$ cat config.mk
export PLATFORM = ihp-sg13g2
export DESIGN_NAME = mux41h_rr_arb
export DESIGN_NICKNAME = d
export VERILOG_FILES = /design/src/rtl/mux41h_rr_arb_pkg.sv /design/src/rtl/mux41h_rr_arb_mux.sv /design/src/rtl/mux41h_rr_arb.sv
export SDC_FILE = /design/constraint.sdc
export NUM_CORES = 1
export LEC_CHECK = 0
export BUFFER_PORTS_ARGS = -buffer_cell sg13g2_buf_2
export CAP_MARGIN = 20
export CELL_PAD_IN_SITES_DETAIL_PLACEMENT = 0
export CELL_PAD_IN_SITES_GLOBAL_PLACEMENT = 1
export CORE_MARGIN = 25
export CORE_UTILIZATION = 33
export DETAILED_ROUTE_END_ITERATION = 10
export PLACE_DENSITY = 0.81
export SYNTH_ARGS = -nofsm -noshare
export SYNTH_HDL_FRONTEND = slang
export SYNTH_SLANG_ARGS = --single-unit
$ cat constraint.sdc
create_clock -name clk -period 1.1 [get_ports clk]
set_clock_uncertainty 0.1 [all_clocks]
set_input_delay 0.22 -clock clk [delete_from_list [all_inputs] [get_ports clk]]
set_output_delay 0.22 -clock clk [all_outputs]
set_load 0.01 [all_outputs]
$ cat src/rtl/mux41h_rr_arb_pkg.sv
// Shared definitions for the round-robin 4:1 mux arbiter.
//   ST_IDLE / ST_GRANT : FSM state encoding
//   req_idx_t          : 2-bit requester index (0..3 = a..d)
//   rr_pick_t          : result of a round-robin search (found flag + index)
//   onehot4()          : index -> one-hot select
//   rr_next()          : first asserted request after a given index, wrapping back to that index last
package mux41h_rr_arb_pkg;

  localparam logic [0:0] ST_IDLE  = 1'b0;
  localparam logic [0:0] ST_GRANT = 1'b1;

  typedef logic [1:0] req_idx_t;

  typedef struct packed {
    logic     found;
    req_idx_t idx;
  } rr_pick_t;

  function automatic logic [3:0] onehot4(input req_idx_t idx);
    return 4'b0001 << idx;
  endfunction

  // Search order p+1, p+2, p+3, p so the previous owner is only picked
  // again when nobody else is asking.
  function automatic rr_pick_t rr_next(input req_idx_t p, input logic [3:0] req);
    rr_pick_t r;
    req_idx_t cand;
    r.found = 1'b0;
    r.idx   = p;
    for (int k = 1; k <= 4; k++) begin
      cand = p + req_idx_t'(k);
      if (!r.found && req[cand]) begin
        r.found = 1'b1;
        r.idx   = cand;
      end
    end
    return r;
  endfunction

endpackage

$ cat src/rtl/mux41h_rr_arb_mux.sv
// One-hot 4:1 word mux (AND-OR structure, zero output when sel is 0000).
//   sel      in  4      one-hot select, bit i picks source i
//   a,b,c,d  in  WIDTH  source words 0..3
//   out      out WIDTH  selected word
module mux41hx11 #(
  parameter int WIDTH = 11
) (
  input  logic [3:0]       sel,
  input  logic [WIDTH-1:0] a,
  input  logic [WIDTH-1:0] b,
  input  logic [WIDTH-1:0] c,
  input  logic [WIDTH-1:0] d,
  output logic [WIDTH-1:0] out
);

  assign out = ({WIDTH{sel[0]}} & a) |
               ({WIDTH{sel[1]}} & b) |
               ({WIDTH{sel[2]}} & c) |
               ({WIDTH{sel[3]}} & d);

endmodule

$ cat src/rtl/mux41h_rr_arb.sv
// Round-robin arbiter sharing one one-hot 4:1 mux among four requesters.
// Drives the registered mux select, captures the selected word into an
// output register with valid/ready handshake and pulses a per-beat grant.
//   clk        in   1      rising-edge clock
//   reset_n    in   1      asynchronous active-low reset
//   req        in   4      pending word per requester, held until granted
//   a,b,c,d    in   WIDTH  source words of requesters 0..3
//   sel        out  4      registered one-hot select of current owner (0000 = none)
//   gnt        out  4      one-hot pulse: owner's word is captured this cycle
//   out        out  WIDTH  registered output word
//   out_valid  out  1      out holds an unconsumed word
//   out_ready  in   1      downstream accepts out when out_valid && out_ready
//
// state    | meaning
// ST_IDLE  | no owner, sel = 0000, waiting for any request
// ST_GRANT | owner holds the mux, sel = onehot(owner), beats while space
module mux41h_rr_arb
  import mux41h_rr_arb_pkg::*;
#(
  parameter int WIDTH    = 11,
  parameter int MAXBURST = 4
) (
  input  logic             clk,
  input  logic             reset_n,
  input  logic [3:0]       req,
  input  logic [WIDTH-1:0] a,
  input  logic [WIDTH-1:0] b,
  input  logic [WIDTH-1:0] c,
  input  logic [WIDTH-1:0] d,
  output logic [3:0]       sel,
  output logic [3:0]       gnt,
  output logic [WIDTH-1:0] out,
  output logic             out_valid,
  input  logic             out_ready
);

  localparam int             CW       = $clog2(MAXBURST + 1);
  localparam logic [CW-1:0]  CNT_LAST = CW'(MAXBURST - 1);

  logic [0:0]       state;
  req_idx_t         owner;
  req_idx_t         last_owner;
  logic [CW-1:0]    cnt;
  logic [WIDTH-1:0] mux_out;

  rr_pick_t pick_idle;
  rr_pick_t pick_hand;
  logic     is_grant;
  logic     space;
  logic     beat;
  logic     rel;

  mux41hx11 #(.WIDTH(WIDTH)) u_mux (
    .sel (sel),
    .a   (a),
    .b   (b),
    .c   (c),
    .d   (d),
    .out (mux_out)
  );

  assign pick_idle = rr_next(last_owner, req);
  assign pick_hand = rr_next(owner, req);

  assign is_grant = (state == ST_GRANT);
  assign space    = !out_valid || out_ready;
  assign beat     = is_grant && req[owner] && space;
  // Owner dropping req releases with no beat; hitting the burst limit
  // releases on the last beat so the hand-off costs no bubble.
  assign rel      = is_grant && (!req[owner] || (beat && (cnt == CNT_LAST)));

  assign gnt = beat ? onehot4(owner) : 4'b0000;

  always_ff @(posedge clk or negedge reset_n) begin
    if (!reset_n) begin
      state      <= ST_IDLE;
      sel        <= 4'b0000;
      out        <= '0;
      out_valid  <= 1'b0;
      cnt        <= '0;
      owner      <= 2'd0;
      last_owner <= 2'd3;
    end else begin
      if (beat) begin
        out       <= mux_out;
        out_valid <= 1'b1;
        cnt       <= cnt + 1'b1;
      end else if (out_valid && out_ready) begin
        out_valid <= 1'b0;
      end

      case (state)
        ST_IDLE: begin
          if (pick_idle.found) begin
            owner <= pick_idle.idx;
            sel   <= onehot4(pick_idle.idx);
            cnt   <= '0;
            state <= ST_GRANT;
          end
        end
        ST_GRANT: begin
          if (rel) begin
            last_owner <= owner;
            // A burst-limited owner still requesting may win again here
            // when no one else is waiting; cnt restart overrides the beat increment.
            if (pick_hand.found) begin
              owner <= pick_hand.idx;
              sel   <= onehot4(pick_hand.idx);
              cnt   <= '0;
            end else begin
              state <= ST_IDLE;
              sel   <= 4'b0000;
            end
          end
        end
        default: begin
          state <= ST_IDLE;
          sel   <= 4'b0000;
        end
      endcase
    end
  end

endmodule

Word level (Yosys, flattened, before mapping)
Cells that the tools add are included.
{"block": "word_totals", "latch_bits": 0, "reg_bits": 24, "mem_count": 0, "out_inout_bits": 20, "ramBits": 0, "mem_bits_ro": 0}
{"block": "classes", "n_lt_le_gt_ge": 8, "n_shift": 3, "mux": 44, "div_mod_pow": 0, "n_eq_ne": 4, "n_bitwise": 8, "mul": 0, "add_sub_neg": 7, "n_reduce_logical": 25}
{"op": "$and A11 B11 Y11", "count": 4}
{"op": "$mux W3", "count": 12}
{"op": "$or A11 B11 Y11", "count": 3}
{"op": "$lt A2 B3 Y1 const B", "count": 8}
{"op": "$bmux W1 S2", "count": 8}
{"op": "$mux W4", "count": 4}
{"op": "$mux W1", "count": 13}
{"op": "$shl A1 B2 Y4 const A", "count": 3}
{"op": "$logic_and A1 B1 Y1", "count": 11}
{"op": "$add A2 B2 Y2 const B", "count": 4}
{"op": "$logic_not A1 Y1", "count": 8}
{"op": "$pmux W4 S2", "count": 1}
{"op": "$mux W2", "count": 3}
{"op": "$pmux W3 S2", "count": 1}
{"op": "$add A2 B1 Y2 const B", "count": 2}
{"op": "$ne A2 B1 Y1 const B", "count": 2}
{"op": "$pmux W2 S2", "count": 1}
{"op": "$reduce_and A2 Y1", "count": 2}
{"op": "$add A3 B1 Y3 const B", "count": 1}
{"op": "$eq A3 B2 Y1 const B", "count": 1}
{"op": "$reduce_and A3 Y1", "count": 1}
{"op": "$logic_or A1 B1 Y1", "count": 2}
{"op": "$ne A2 B2 Y1 const B", "count": 1}
{"op": "$pmux W1 S2", "count": 1}
{"op": "other kinds (2)", "count": 2}

Longest topological paths before layout
Gate-level depths: netlist of run 1.
{"block": "depth", "depth_word": 17, "depth_mapped": 7, "ltp_nobuf": 5}

Modules after synthesis
A second synthesis of run 1 with hierarchy kept.
{"block": "unflattened", "hier_cells": 164, "area_unflattened_um2": 2775.0}
{"module": "mux41h_rr_arb", "instances": 1, "area_each_um2": 2340.3, "cells_per_inst": 127}
{"module": "mux41hx11", "instances": 1, "area_each_um2": 434.6, "cells_per_inst": 37}

Worst setup path after synthesis of run 1
No wires, ideal clock.
{"block": "synth_path", "path_type": "input -> output", "from": "input port req[1]", "to": "output port gnt[0]", "required_ps": 780, "cell_stages": 6, "n_path_buf": 3, "arrival_time_ps": 948, "setup_slack_ps": -168, "path_cell_list": "buf_2 mux4_1 nand3b_1 buf_4 buf_4 nor3_1"}
{"block": "synth_between", "elab_chain_len": 5}
{"item": "start, declared", "line_no": "mux41h_rr_arb.sv:25", "text": "input logic [3:0] req,"}
{"item": "$bmux W1 S2", "line_no": "mux41h_rr_arb.sv:67", "text": "assign beat = is_grant && req[owner] && space;"}
{"item": "$mux W1 (not written as such)", "line_no": "mux41h_rr_arb.sv:67"}
{"item": "$logic_and A1 B1 Y1 (2 in series)", "line_no": "mux41h_rr_arb.sv:67"}
{"item": "$mux W4", "line_no": "mux41h_rr_arb.sv:72", "text": "assign gnt = beat ? onehot4(owner) : 4'b0000;"}
{"item": "end, declared", "line_no": "mux41h_rr_arb.sv:31", "text": "output logic [3:0] gnt,"}
No other way between the ends. The select of a mux whose other input is x is not followed.

Worst setup path in the final report of run 1
{"block": "layout_path", "from": "register owner[0]", "to": "output port gnt[0]"}
{"block": "layout_between", "elab_chain_len": 5, "elab_cells_between_ends": 6}
{"item": "start, declared", "line_no": "mux41h_rr_arb.sv:41", "text": "req_idx_t owner;"}
{"item": "start signal, assigned", "line_no": "mux41h_rr_arb.sv:95", "text": "owner <= pick_idle.idx;"}
{"item": "start signal, assigned", "line_no": "mux41h_rr_arb.sv:107", "text": "owner <= pick_hand.idx;"}
{"item": "$bmux W1 S2", "line_no": "mux41h_rr_arb.sv:67"}
{"item": "$mux W1 (not written as such)", "line_no": "mux41h_rr_arb.sv:67"}
{"item": "$logic_and A1 B1 Y1 (2 in series)", "line_no": "mux41h_rr_arb.sv:67"}
{"item": "$mux W4 (*)", "line_no": "mux41h_rr_arb.sv:72"}
Every way passes the cells marked *; elsewhere a longest branch is shown, timed or not. The select of a mux whose other input is x is not followed.

==> qor.yml, run 1 <==
hold_viol: 0
core_area_sq_um: 7680
areaGrowthSynthToFinish_pct: 43.7
crit_fanout: 5
fill_cells: 450
relSlewSlack_pct: 93.2
synth_top_area_share_pct: 44.8
ys_seq_area_share_pct: 44.8
drive_gt1_share_pct: 40.5
io_buffers: 70
p_switching_mw: 1.44
cpPeakStageDelay_ns: 0.23
grt_max_degree: 9
synth_nets: 214
yosys_warnings: 1
hpwl_mm: 6.26
setup_viol: 26
rrSetupSlack_ns: -0.25
fin_area_sq_um: 3780
critPathBufInv: 2
syn_area_per_cell_sq_um: 16.1
critPathRequiredTime_ns: 0.78
drv_fanout: 0
p_total_mw: 4.51
drt-total-wl_mm: 7.62
seq_power_share_pct: 43.5
fp.dieArea_sq_um: 19400
cts_hold_buf: 0
setup_slack_ns: -0.284
grt_pass1_wl_mm: 10.9
critPathLaunchType: "flop"
p_comb_share_pct: 48.6
dr_total_vias: 1608
wl_per_cell_um: 28.3
worstPathCellList: "mux4_1, nand3b_1, buf_8, nor3_2, buf_2"
worst-setup-path-type: "flop to output pin"
dpl-instance-area_sq_um: 3550
track_usage_pct: 5.09
start_util_pct: 34.2
max_cap_violations: 0
power_density_nw_per_um2: 1190
clock-sinks: 24
synth_common_cells: "a22oi_1, dfrbpq_1, a21oi_1"
synth.area.top_cells: "dfrbpq_1, a22oi_1, a21oi_1"
cts_buffers: 5
critPathCaptureType: "output pin"
layout_worst_path_cycle_share_pct: 126
power_leakage_nw: 269
dr.first_iter.drc_count: 108
rsz0062_at_grt: "yes"
clkSlewWorstSetupHoldPaths_ns: 0.04
ys_types: 29
yosysTopAreaCell: "dfrbpq_1"
hold_path.class: "primary input to flop"
run_status: "complete, but fails checks"
gp_congestion: 0.526
slew_viol_final: 0
die_x_um: 139
synth_cells: 163
intPower_mw: 3.06
clk_path_buf_depth: 2
final.min_clock_period_ns: 1.38
fin_util_pct: 49.2
slowest_stage: "mux4_1"
grt.overflow.total: 0
cp.arrival_ns: 1.06
synth_ff_type: "dfrbpq_1"
yosysMostFrequentCell: "a22oi_1"
nWellTaps: 0
critPathTopFamily: "multiplexers"
cts_tree: "built"
dr.pass1.iters: 4
n_antenna_cell: 0
ioPinCount: 71
p_clk_share_pct: 7.8
fmax_mhz: 723
clk_latency_ns: 0.19
first_global_vias: 1628
max-vdd-ir-drop_mv: 10.4
netSwitchingFraction_pct: 32.1
violations: "negative setup slack"
drc: 0
die-height_um: 139
rows: 23
ant_nets: 0
fin_nets: 322
htreeDepth: 2
root_buffer: "buf_4"
grt_antenna_before_repair: 0
worstMarginPinSlew_ns: 0.170
synth.ff_latch_count: 24
synthesis.area_sq_um: 2630
viasPerCell: 5.98
## sequential cells by signal, summed over array words and instances (netlist names)
register,flops
out,11
owner,2
sel,4
last_owner,2
out_valid,1
is_grant,1
cnt,3
## power groups by stage
stage / Combinational [mW] / Sequential (mW) / Clock (mW)
global placement: 1.92 / 1.96 / 0
global route: 2.41 / 2.00 / 0.393
CTS: 2.05 / 1.97 / 0.360
finish: 2.19 / 1.96 / 0.352
detailed placement: 1.95 / 1.97 / 0
floorplan: 1.13 / 1.94 / 0
## path summary, 6_finish.rpt
path	cells past startpoint	end	startpoint
setup / recovery	5	gnt[0]	owner[0]
hold / removal	3	out_valid	out_ready
setup reg to reg	8	out[5]	owner[0]
hold reg to reg	1	out[1]	out[1]
max in group asynchronous	2	out[10]	reset_n
min in group asynchronous	1	out[2]	reset_n
## cells in the final DEF (no fill, tap or decap), types with 2 or more instances in the layout
cell type | Yosys | routed
buf_4 | 2 | 7
nand3b_1 | 2 | 2
buf_1 | 5 | 26
buf_2 | 2 | 74
inv_1 | 5 | 5
nor2_2 | 1 | 5
mux2_1 | 5 | 4
nor3_2 | 0 | 5
dfrbpq_1 | 24 | 23
a21oi_2 | 1 | 6
nor2b_1 | 5 | 5
nor2_1 | 12 | 8
nand3_1 | 2 | 2
and2_1 | 2 | 2
a22oi_1 | 28 | 28
nand2_1 | 10 | 10
a21o_1 | 13 | 13
a21oi_1 | 19 | 14
o21ai_1 | 6 | 6
buf_8 | 1 | 9
nand2b_1 | 4 | 4
and3_1 | 2 | 2
## worst min-delay path, delay by kind of cell
family / cells / cell delay (ns)
buffers and inverters: 1 / 0.05
AO/OA/AOI/OAI: 1 / 0.08
AND/OR/NAND/NOR: 1 / 0.05
## routing by layer
metal / routed length (um) / part of all wire [%] / GRT usage, % / up-vias
Metal1: - / - / - / 842
Metal2: 4630 / 61 / 14.1 / 736
Metal3: 2820 / 37 / 7.08 / 30
Metal4: 167 / 2.2 / 0 / 0
Metal5: 0 / 0 / 0 / -
## per-stage QoR
step           hold WS [ns]  std cells  setup slack (ns)  setup TNS [ns]
6_report              0.142        269            -0.284           -4.39
5_1_grt               0.144        269            -0.349           -6.00
4_1_cts               0.138        268            -0.295           -4.18
3_5_place_dp          0.201        261            -0.183           -3.63
3_3_place_gp          0.199        261            -0.191           -2.96
2_1_floorplan         0.196        163            -0.104          -0.450
## repair_timing
item	4_1_cts	5_1_grt
gates resized for setup	11	12
pin swaps	8	1
endpoints found under the setup margin	26	26
setup buffers	2	1
## kinds of logic (layout without fill, tap and decap cells)
group	after synthesis	count (layout)	synth area share (%)
compound gates	68	68	27.6
xor+xnor	2	2	1.11
flops	24	24	44.8
mux	6	6	4.91
simple gates	48	48	16.5
buf+inv	15	121	5.11
## area by class of cell
class | count | area (sq um) | share of cell area [%]
Inverter | 5 | 27.2 | 0.721
Multi-Input combinational cell | 124 | 1400 | 37.0
Clock buffer | 5 | 72.6 | 1.92
Timing Repair Buffer | 111 | 1100 | 29.2
Sequential cell | 24 | 1180 | 31.2
(Power assumes the default switching activity.)
==> run 2, diff against run 1 <==
--- a/config.mk
+++ b/config.mk
@@ -9,7 +9,7 @@
 export CAP_MARGIN = 20
 export CELL_PAD_IN_SITES_DETAIL_PLACEMENT = 0
 export CELL_PAD_IN_SITES_GLOBAL_PLACEMENT = 1
-export CORE_MARGIN = 25
+export CORE_MARGIN = 20
 export CORE_UTILIZATION = 33
 export DETAILED_ROUTE_END_ITERATION = 10
 export PLACE_DENSITY = 0.81
==> run 2 against run 1 <==
  * The run still ends with negative setup slack unresolved
  * Wire length is 6.2% lower
  * Worst setup slack gained 0.017 ns
  * Die area down 14%
  * Sequential share of layout area fell by 0.050 points
  * Critical endpoint is now gnt[2]
==> qor.yml, run 2 (same netlist as run 1, synthesis figures left out) <==
worstPathCellList: "mux4_1, nand3b_1, buf_8, nor3_2, buf_2"
n_antenna_cell: 0  # unchanged
drive_gt1_share_pct: 40.4  # -0.16 points
hold_path.class: "primary input to flop"
setup_slack_ns: -0.267  # +0.0170 ns
setup_viol: 26  # unchanged
fill_cells: 431  # -4.2%
hold_viol: 0  # unchanged
nWellTaps: 0  # unchanged
core_area_sq_um: 7380  # -3.8%
drv_fanout: 0  # unchanged
fmax_mhz: 732  # +1.2%
clock-sinks: 24  # unchanged
top_layer_used: "Metal4"
route.metal3.wl_mm: 3.79  # +34%
rsz0062_at_grt: "yes"
grt_max_degree: 9  # unchanged
drt-total-wl_mm: 7.15  # -6.2%
start_util_pct: 35.6  # +1.4 points
power_density_nw_per_um2: 1170  # -2.0%
viasPerCell: 5.84  # -2.3%
fin_nets: 333  # +3.4%
largest_reg_flops: 11  # unchanged
regArea_sq_um: 1180  # +0.46%
critPathCaptureType: "output pin"
track_usage_pct: 5.66  # +0.58 points
io_buffers: 70  # unchanged
mostFrequentLayoutCell: "buf_2"
die_x_um: 129  # -7.2%
htreeDepth: 2  # unchanged
slowest_stage: "mux4_1"
drc: 0  # unchanged
max_cap_violations: 0  # unchanged
relSlewSlack_pct: 90.8  # -2.4 points
dpl-instance-area_sq_um: 3570  # +0.56%
root_buffer: "buf_4"
power_leakage_nw: 250  # -7.3%
worst-setup-path-type: "flop to output pin"
die-height_um: 129  # -7.2%
top_register: "out"
ioPinCount: 71  # unchanged
multiInputGateArea_sq_um: 1370  # -2.2%
areaGrowthSynthToFinish_pct: 44.6
layout_worst_path_cycle_share_pct: 124  # -1.5 points
grt.overflow.total: 0  # unchanged
critPathLaunchType: "flop"
max-vdd-ir-drop_mv: 13.5  # +29%
layout_common_cells: "buf_2, buf_1, a22oi_1, dfrbpq_1, a21oi_1"
crit_fanout: 5  # unchanged
cts_hold_buf: 0  # unchanged
final.min_clock_period_ns: 1.37  # -0.0170 ns
fin_area_sq_um: 3800  # +0.62%
dr_total_vias: 1636  # +1.7%
top_regs: "out x11, sel x4, cnt x3"
violations: "negative setup slack"
cts_buffers: 5  # unchanged
dr.pass1.iters: 4  # unchanged
metal2_length_mm: 3.26  # -30%
worstMarginPinSlew_ns: 0.230  # +0.0605 ns
clkSlewWorstSetupHoldPaths_ns: 0.05  # about the same
critPathRequiredTime_ns: 0.78  # about the same
grt_antenna_before_repair: 0  # unchanged
cpPeakStageDelay_ns: 0.23  # about the same
slew_viol_final: 0  # unchanged
ant_nets: 0  # unchanged
dr.first_iter.drc_count: 67  # -38%
first_global_vias: 1684  # +3.4%
wl_per_cell_um: 25.5  # -9.9%
run_status: "complete, but fails checks"
cp.arrival_ns: 1.05  # about the same
hpwl_mm: 5.94  # -5.0%
fp.dieArea_sq_um: 16700  # -14%
rows: 22  # -4.3%
dr_wl_metal4_um: 106  # -37%
pre_cts_slack_ns: -0.177  # +0.00686 ns
grt_pass1_wl_mm: 10.5  # -3.0%
clk_latency_ns: 0.20  # about the same
clk_path_buf_depth: 2  # unchanged
gp_congestion: 0.481  # -8.6%
cts_tree: "built"
[run 2: cell count changes in the layout (fill, tap and decap cells not counted), moves of 3 or more]
cell / delta
buf_2: +9
buf_1: +5
nor2_2: -4
a21oi_2: -3
dfrbpq_1: -3
nor2_1: +4
a21oi_1: +3
dfrbpq_2: +3
buf_8: -3
[run 2: what timing repair did]
item / in CTS / in global routing
setup buffers: 5 / 4
endpoints found under the hold margin: 0 / 0
pin swaps: 6 / 15
gates resized for setup: 13 / 11
setup endpoints to repair: 26 / 28
[run 2: metrics by stage]
| step | std cells | hold slack, ns | util, % | power, mW | setup TNS [ns] |
|---|---|---|---|---|---|
| 2_1_floorplan | 163 | 0.196 | - | 3.07 | -0.450 |
| 3_3_place_gp | 267 | 0.198 | 48.4 | 3.85 | -2.65 |
| 3_5_place_dp | 267 | 0.202 | 48.4 | 3.86 | -3.27 |
| 4_1_cts | 277 | 0.140 | 50.8 | 4.41 | -4.65 |
| 5_1_grt | 280 | 0.137 | 51.4 | 4.73 | -5.98 |
| 6_report | 280 | 0.147 | 51.4 | 4.45 | -4.56 |
[run 2: critical path: cells and delay by family, from the launching register on]
kind                   cells  cell delay, ns
DFF                        1            0.20
and+or+nand+nor            2            0.21
buffers and inverters      2            0.21
muxes                      1            0.23
[run 2: layer usage]
layer	vias to the layer above	global-route usage (%)
Metal5	-	0
Metal3	27	10.6
Metal1	861	-
Metal2	748	12.1
Metal4	0	0.0856
[run 2: worst paths after layout]
check / cells past startpoint / to / slack [ns] / start
setup / recovery: 5 / gnt[2] / -0.27 / owner[0]
hold / removal: 3 / out_valid / 0.15 / out_ready
setup reg to reg: 9 / cnt[2] / -0.25 / owner[0]
hold reg to reg: 1 / out[6] / 0.21 / out[6]
max in group asynchronous: 2 / sel[2] / 0.51 / reset_n
min in group asynchronous: 2 / owner[1] / 0.26 / reset_n
[run 2: where the power goes]
group	internal (mW)	switching (mW)
combinational	1.11	1.01
clock	0.168	0.193
sequential	1.75	0.218
total	3.03	1.42
[run 2: final cells by class]
class	count	area share, %
repair buffers	122	30.2
clock buffers	5	1.91
inverters	5	0.764
multi-input cells	124	36.0
flip-flops and latches	24	31.1
==> run 3, diff against run 2 <==
--- a/config.mk
+++ b/config.mk
@@ -10,9 +10,9 @@
 export CELL_PAD_IN_SITES_DETAIL_PLACEMENT = 0
 export CELL_PAD_IN_SITES_GLOBAL_PLACEMENT = 1
 export CORE_MARGIN = 20
-export CORE_UTILIZATION = 33
+export CORE_UTILIZATION = 37
 export DETAILED_ROUTE_END_ITERATION = 10
-export PLACE_DENSITY = 0.81
+export PLACE_DENSITY = 0.85
 export SYNTH_ARGS = -nofsm -noshare
 export SYNTH_HDL_FRONTEND = slang
 export SYNTH_SLANG_ARGS = --single-unit
==> constraint.sdc (replaced) <==
create_clock -name clk -period 1.5 [get_ports clk]
set_clock_uncertainty 0.1 [all_clocks]
set_input_delay 0.3 -clock clk [delete_from_list [all_inputs] [get_ports clk]]
set_output_delay 0.3 -clock clk [all_outputs]
set_load 0.01 [all_outputs]
==> run 3 against run 2 <==
  * The flow now finishes without violations
  * Die area down 7.5%
  * Non-clock buffer count shrank 20
  * Highest routed layer unchanged
  * Final area shrank 8.7%
  * Utilization grew 0.55 points
  * Wire length decreased by 10%
  * Cell count shrank 7.1%
  * Combinational power decreased by 42%
  * Sequential share of layout area increased by 2.9 points
  * Register-to-register slack better by 0.36 ns
  * Largest cell class unchanged
  * Largest power group is now registers
  * Worst setup slack gained 0.34 ns
  * Count of clock-buffer cells in the layout is the same
==> qor.yml, run 3 (same netlist as run 1, synthesis figures left out) <==
top_layer_used: "Metal4"
gp_congestion: 0.598  # +24%
nWellTaps: 0  # unchanged
cp.arrival_ns: 1.03  # -0.02 ns
areaGrowthSynthToFinish_pct: 32.0
first_global_vias: 1498  # -11%
slew_viol_final: 0  # unchanged
critPathLaunchType: "flop"
root_buffer: "buf_4"
setup_viol: 0  # -100%
reg2regPathDepth: 11  # +2
cts_hold_buf: 0  # unchanged
p_total_mw: 2.94  # -34%
p_comb_share_pct: 42.1  # -5.5 points
dr_total_vias: 1528  # -6.6%
cts_tree: "built"
seq_power_share_pct: 49.4  # +5.1 points
p_switching_uw: 928  # -34%
hpwl_mm: 5.40  # -9.1%
run_status: "completed"
fmax_mhz: 700
top_regs: "out x11, sel x4, cnt x3"
die-height_um: 124  # -3.8%
dr.first_iter.drc_count: 66  # -1.5%
layout_worst_path_cycle_share_pct: 95.3
final.min_clock_period_ns: 1.43
top_register: "out"
rsz0062_at_grt: "yes"
power_density_nw_per_um2: 848  # -28%
power_leakage_nw: 221  # -12%
ant_nets: 0  # unchanged
intPower_mw: 2.01  # -34%
min_delay_path_depth: 1  # -2
critPathCaptureType: "output pin"
grt_max_degree: 9  # unchanged
mostFrequentLayoutCell: "buf_2"
start_util_pct: 39.4  # +3.8 points
fp.dieArea_sq_um: 15400  # -7.5%
htreeDepth: 2  # unchanged
dr.pass1.iters: 4  # unchanged
n_antenna_cell: 0  # unchanged
worst-setup-path-type: "flop to output pin"
drc: 0  # unchanged
fin_nets: 313  # -6.0%
clkSlewWorstSetupHoldPaths_ns: 0.04  # about the same
grt_pass1_wl_mm: 9.53  # -9.6%
viasPerCell: 5.88  # +0.58%
cts_buffers: 5  # unchanged
grt.overflow.total: 0  # unchanged
grt_antenna_before_repair: 0  # unchanged
hold_viol: 0  # unchanged
route.metal3.wl_mm: 3.35  # -12%
drv_fanout: 0  # unchanged
ioPinCount: 71  # unchanged
clk_latency_ns: 0.19  # about the same
track_usage_pct: 5.49  # -0.17 points
dr_wl_metal4_um: 87  # -18%
critPathRequiredTime_ns: 1.10  # +0.32 ns
metal2_length_mm: 2.99  # -8.3%
netSwitchingFraction_pct: 31.6  # -0.28 points
hold_path.class: "flop to flop"
fin_util_pct: 52.0  # +0.55 points
drt-total-wl_mm: 6.42  # -10%
layout_common_cells: "buf_2, buf_1, a22oi_1, dfrbpq_1, a21oi_1"
io_buffers: 70  # unchanged
rows: 21  # -4.5%
worstMarginPinSlew_ns: 0.219  # -0.0118 ns
max-vdd-ir-drop_mv: 4.92  # -63%
p_clk_share_pct: 8.5  # +0.4 points
die_x_um: 124  # -3.8%
relSlewSlack_pct: 91.3  # +0.47 points
crit_fanout: 6  # +1
drive_gt1_share_pct: 31.5  # -8.8 points
max_cap_violations: 0  # unchanged
clock-sinks: 24  # unchanged
largest_reg_flops: 11  # unchanged
clk_path_buf_depth: 2  # unchanged
core_area_sq_um: 6670  # -9.7%
wl_per_cell_um: 24.7  # -3.3%
## run 3: changes by cell type in the layout (fill, tap and decap cells not counted), sizes merged
cell  before  now
buf      127  107
## run 3: routing by layer
layer | GRT usage (%) | vias up
Metal5 | 0 | -
Metal4 | 0 | 0
Metal3 | 9.96 | 18
Metal2 | 12.3 | 689
Metal1 | - | 821
## run 3: what timing repair did
action | in CTS | in global routing
cloned | 0 | 0
endpoints found under the setup margin | 4 | 4
gates resized for setup | 1 | 2
setup buffers | 1 | 8
## run 3: worst paths after layout
kind | to | startpoint | slack, ns
max | gnt[2] | owner[0] | 0.07
min | out[1] | out[1] | 0.21
max reg2reg | out[1] | owner[0] | 0.11
min reg2reg | out[1] | out[1] | 0.21
max in group asynchronous | is_grant | reset_n | 0.76
min in group asynchronous | out[6] | reset_n | 0.25
## run 3: metrics by stage
stage               cells  setup TNS [ns]  setup WS [ns]  hold WS (ns)  instance area [sq um]
floorplan             163               0         0.0720         0.196                   2630
global placement      246               0         0.0927         0.198                   3320
detailed placement    246               0         0.0596         0.201                   3320
CTS                   252               0         0.0169         0.212                   3410
global route          260         -0.0440        -0.0196         0.219                   3470
finish                260               0         0.0705         0.209                   3470
## run 3: layout make-up
class | count | area, sq um
inverter | 5 | 27.2
fill | 388 | 3200
multi-input combinational | 124 | 1320
sequential | 24 | 1180
timing repair buffer | 102 | 871
clock buffer | 5 | 72.6
## run 3: worst max-delay path: stages (launching register included)
cell      delay, ns
dfrbpq_2       0.20
mux4_1         0.21
nand3b_1       0.10
buf_2          0.12
nor3_1         0.09
buf_2          0.11
## run 3: power by group through the flow
stage          Combinational (mW)  Clock, mW  Sequential, mW
3_5_place_dp                 1.20          0            1.46
4_1_cts                      1.21      0.256            1.45
5_1_grt                      1.37      0.278            1.49
3_3_place_gp                 1.19          0            1.46
6_report                     1.24      0.250            1.45
2_1_floorplan               0.790          0            1.43
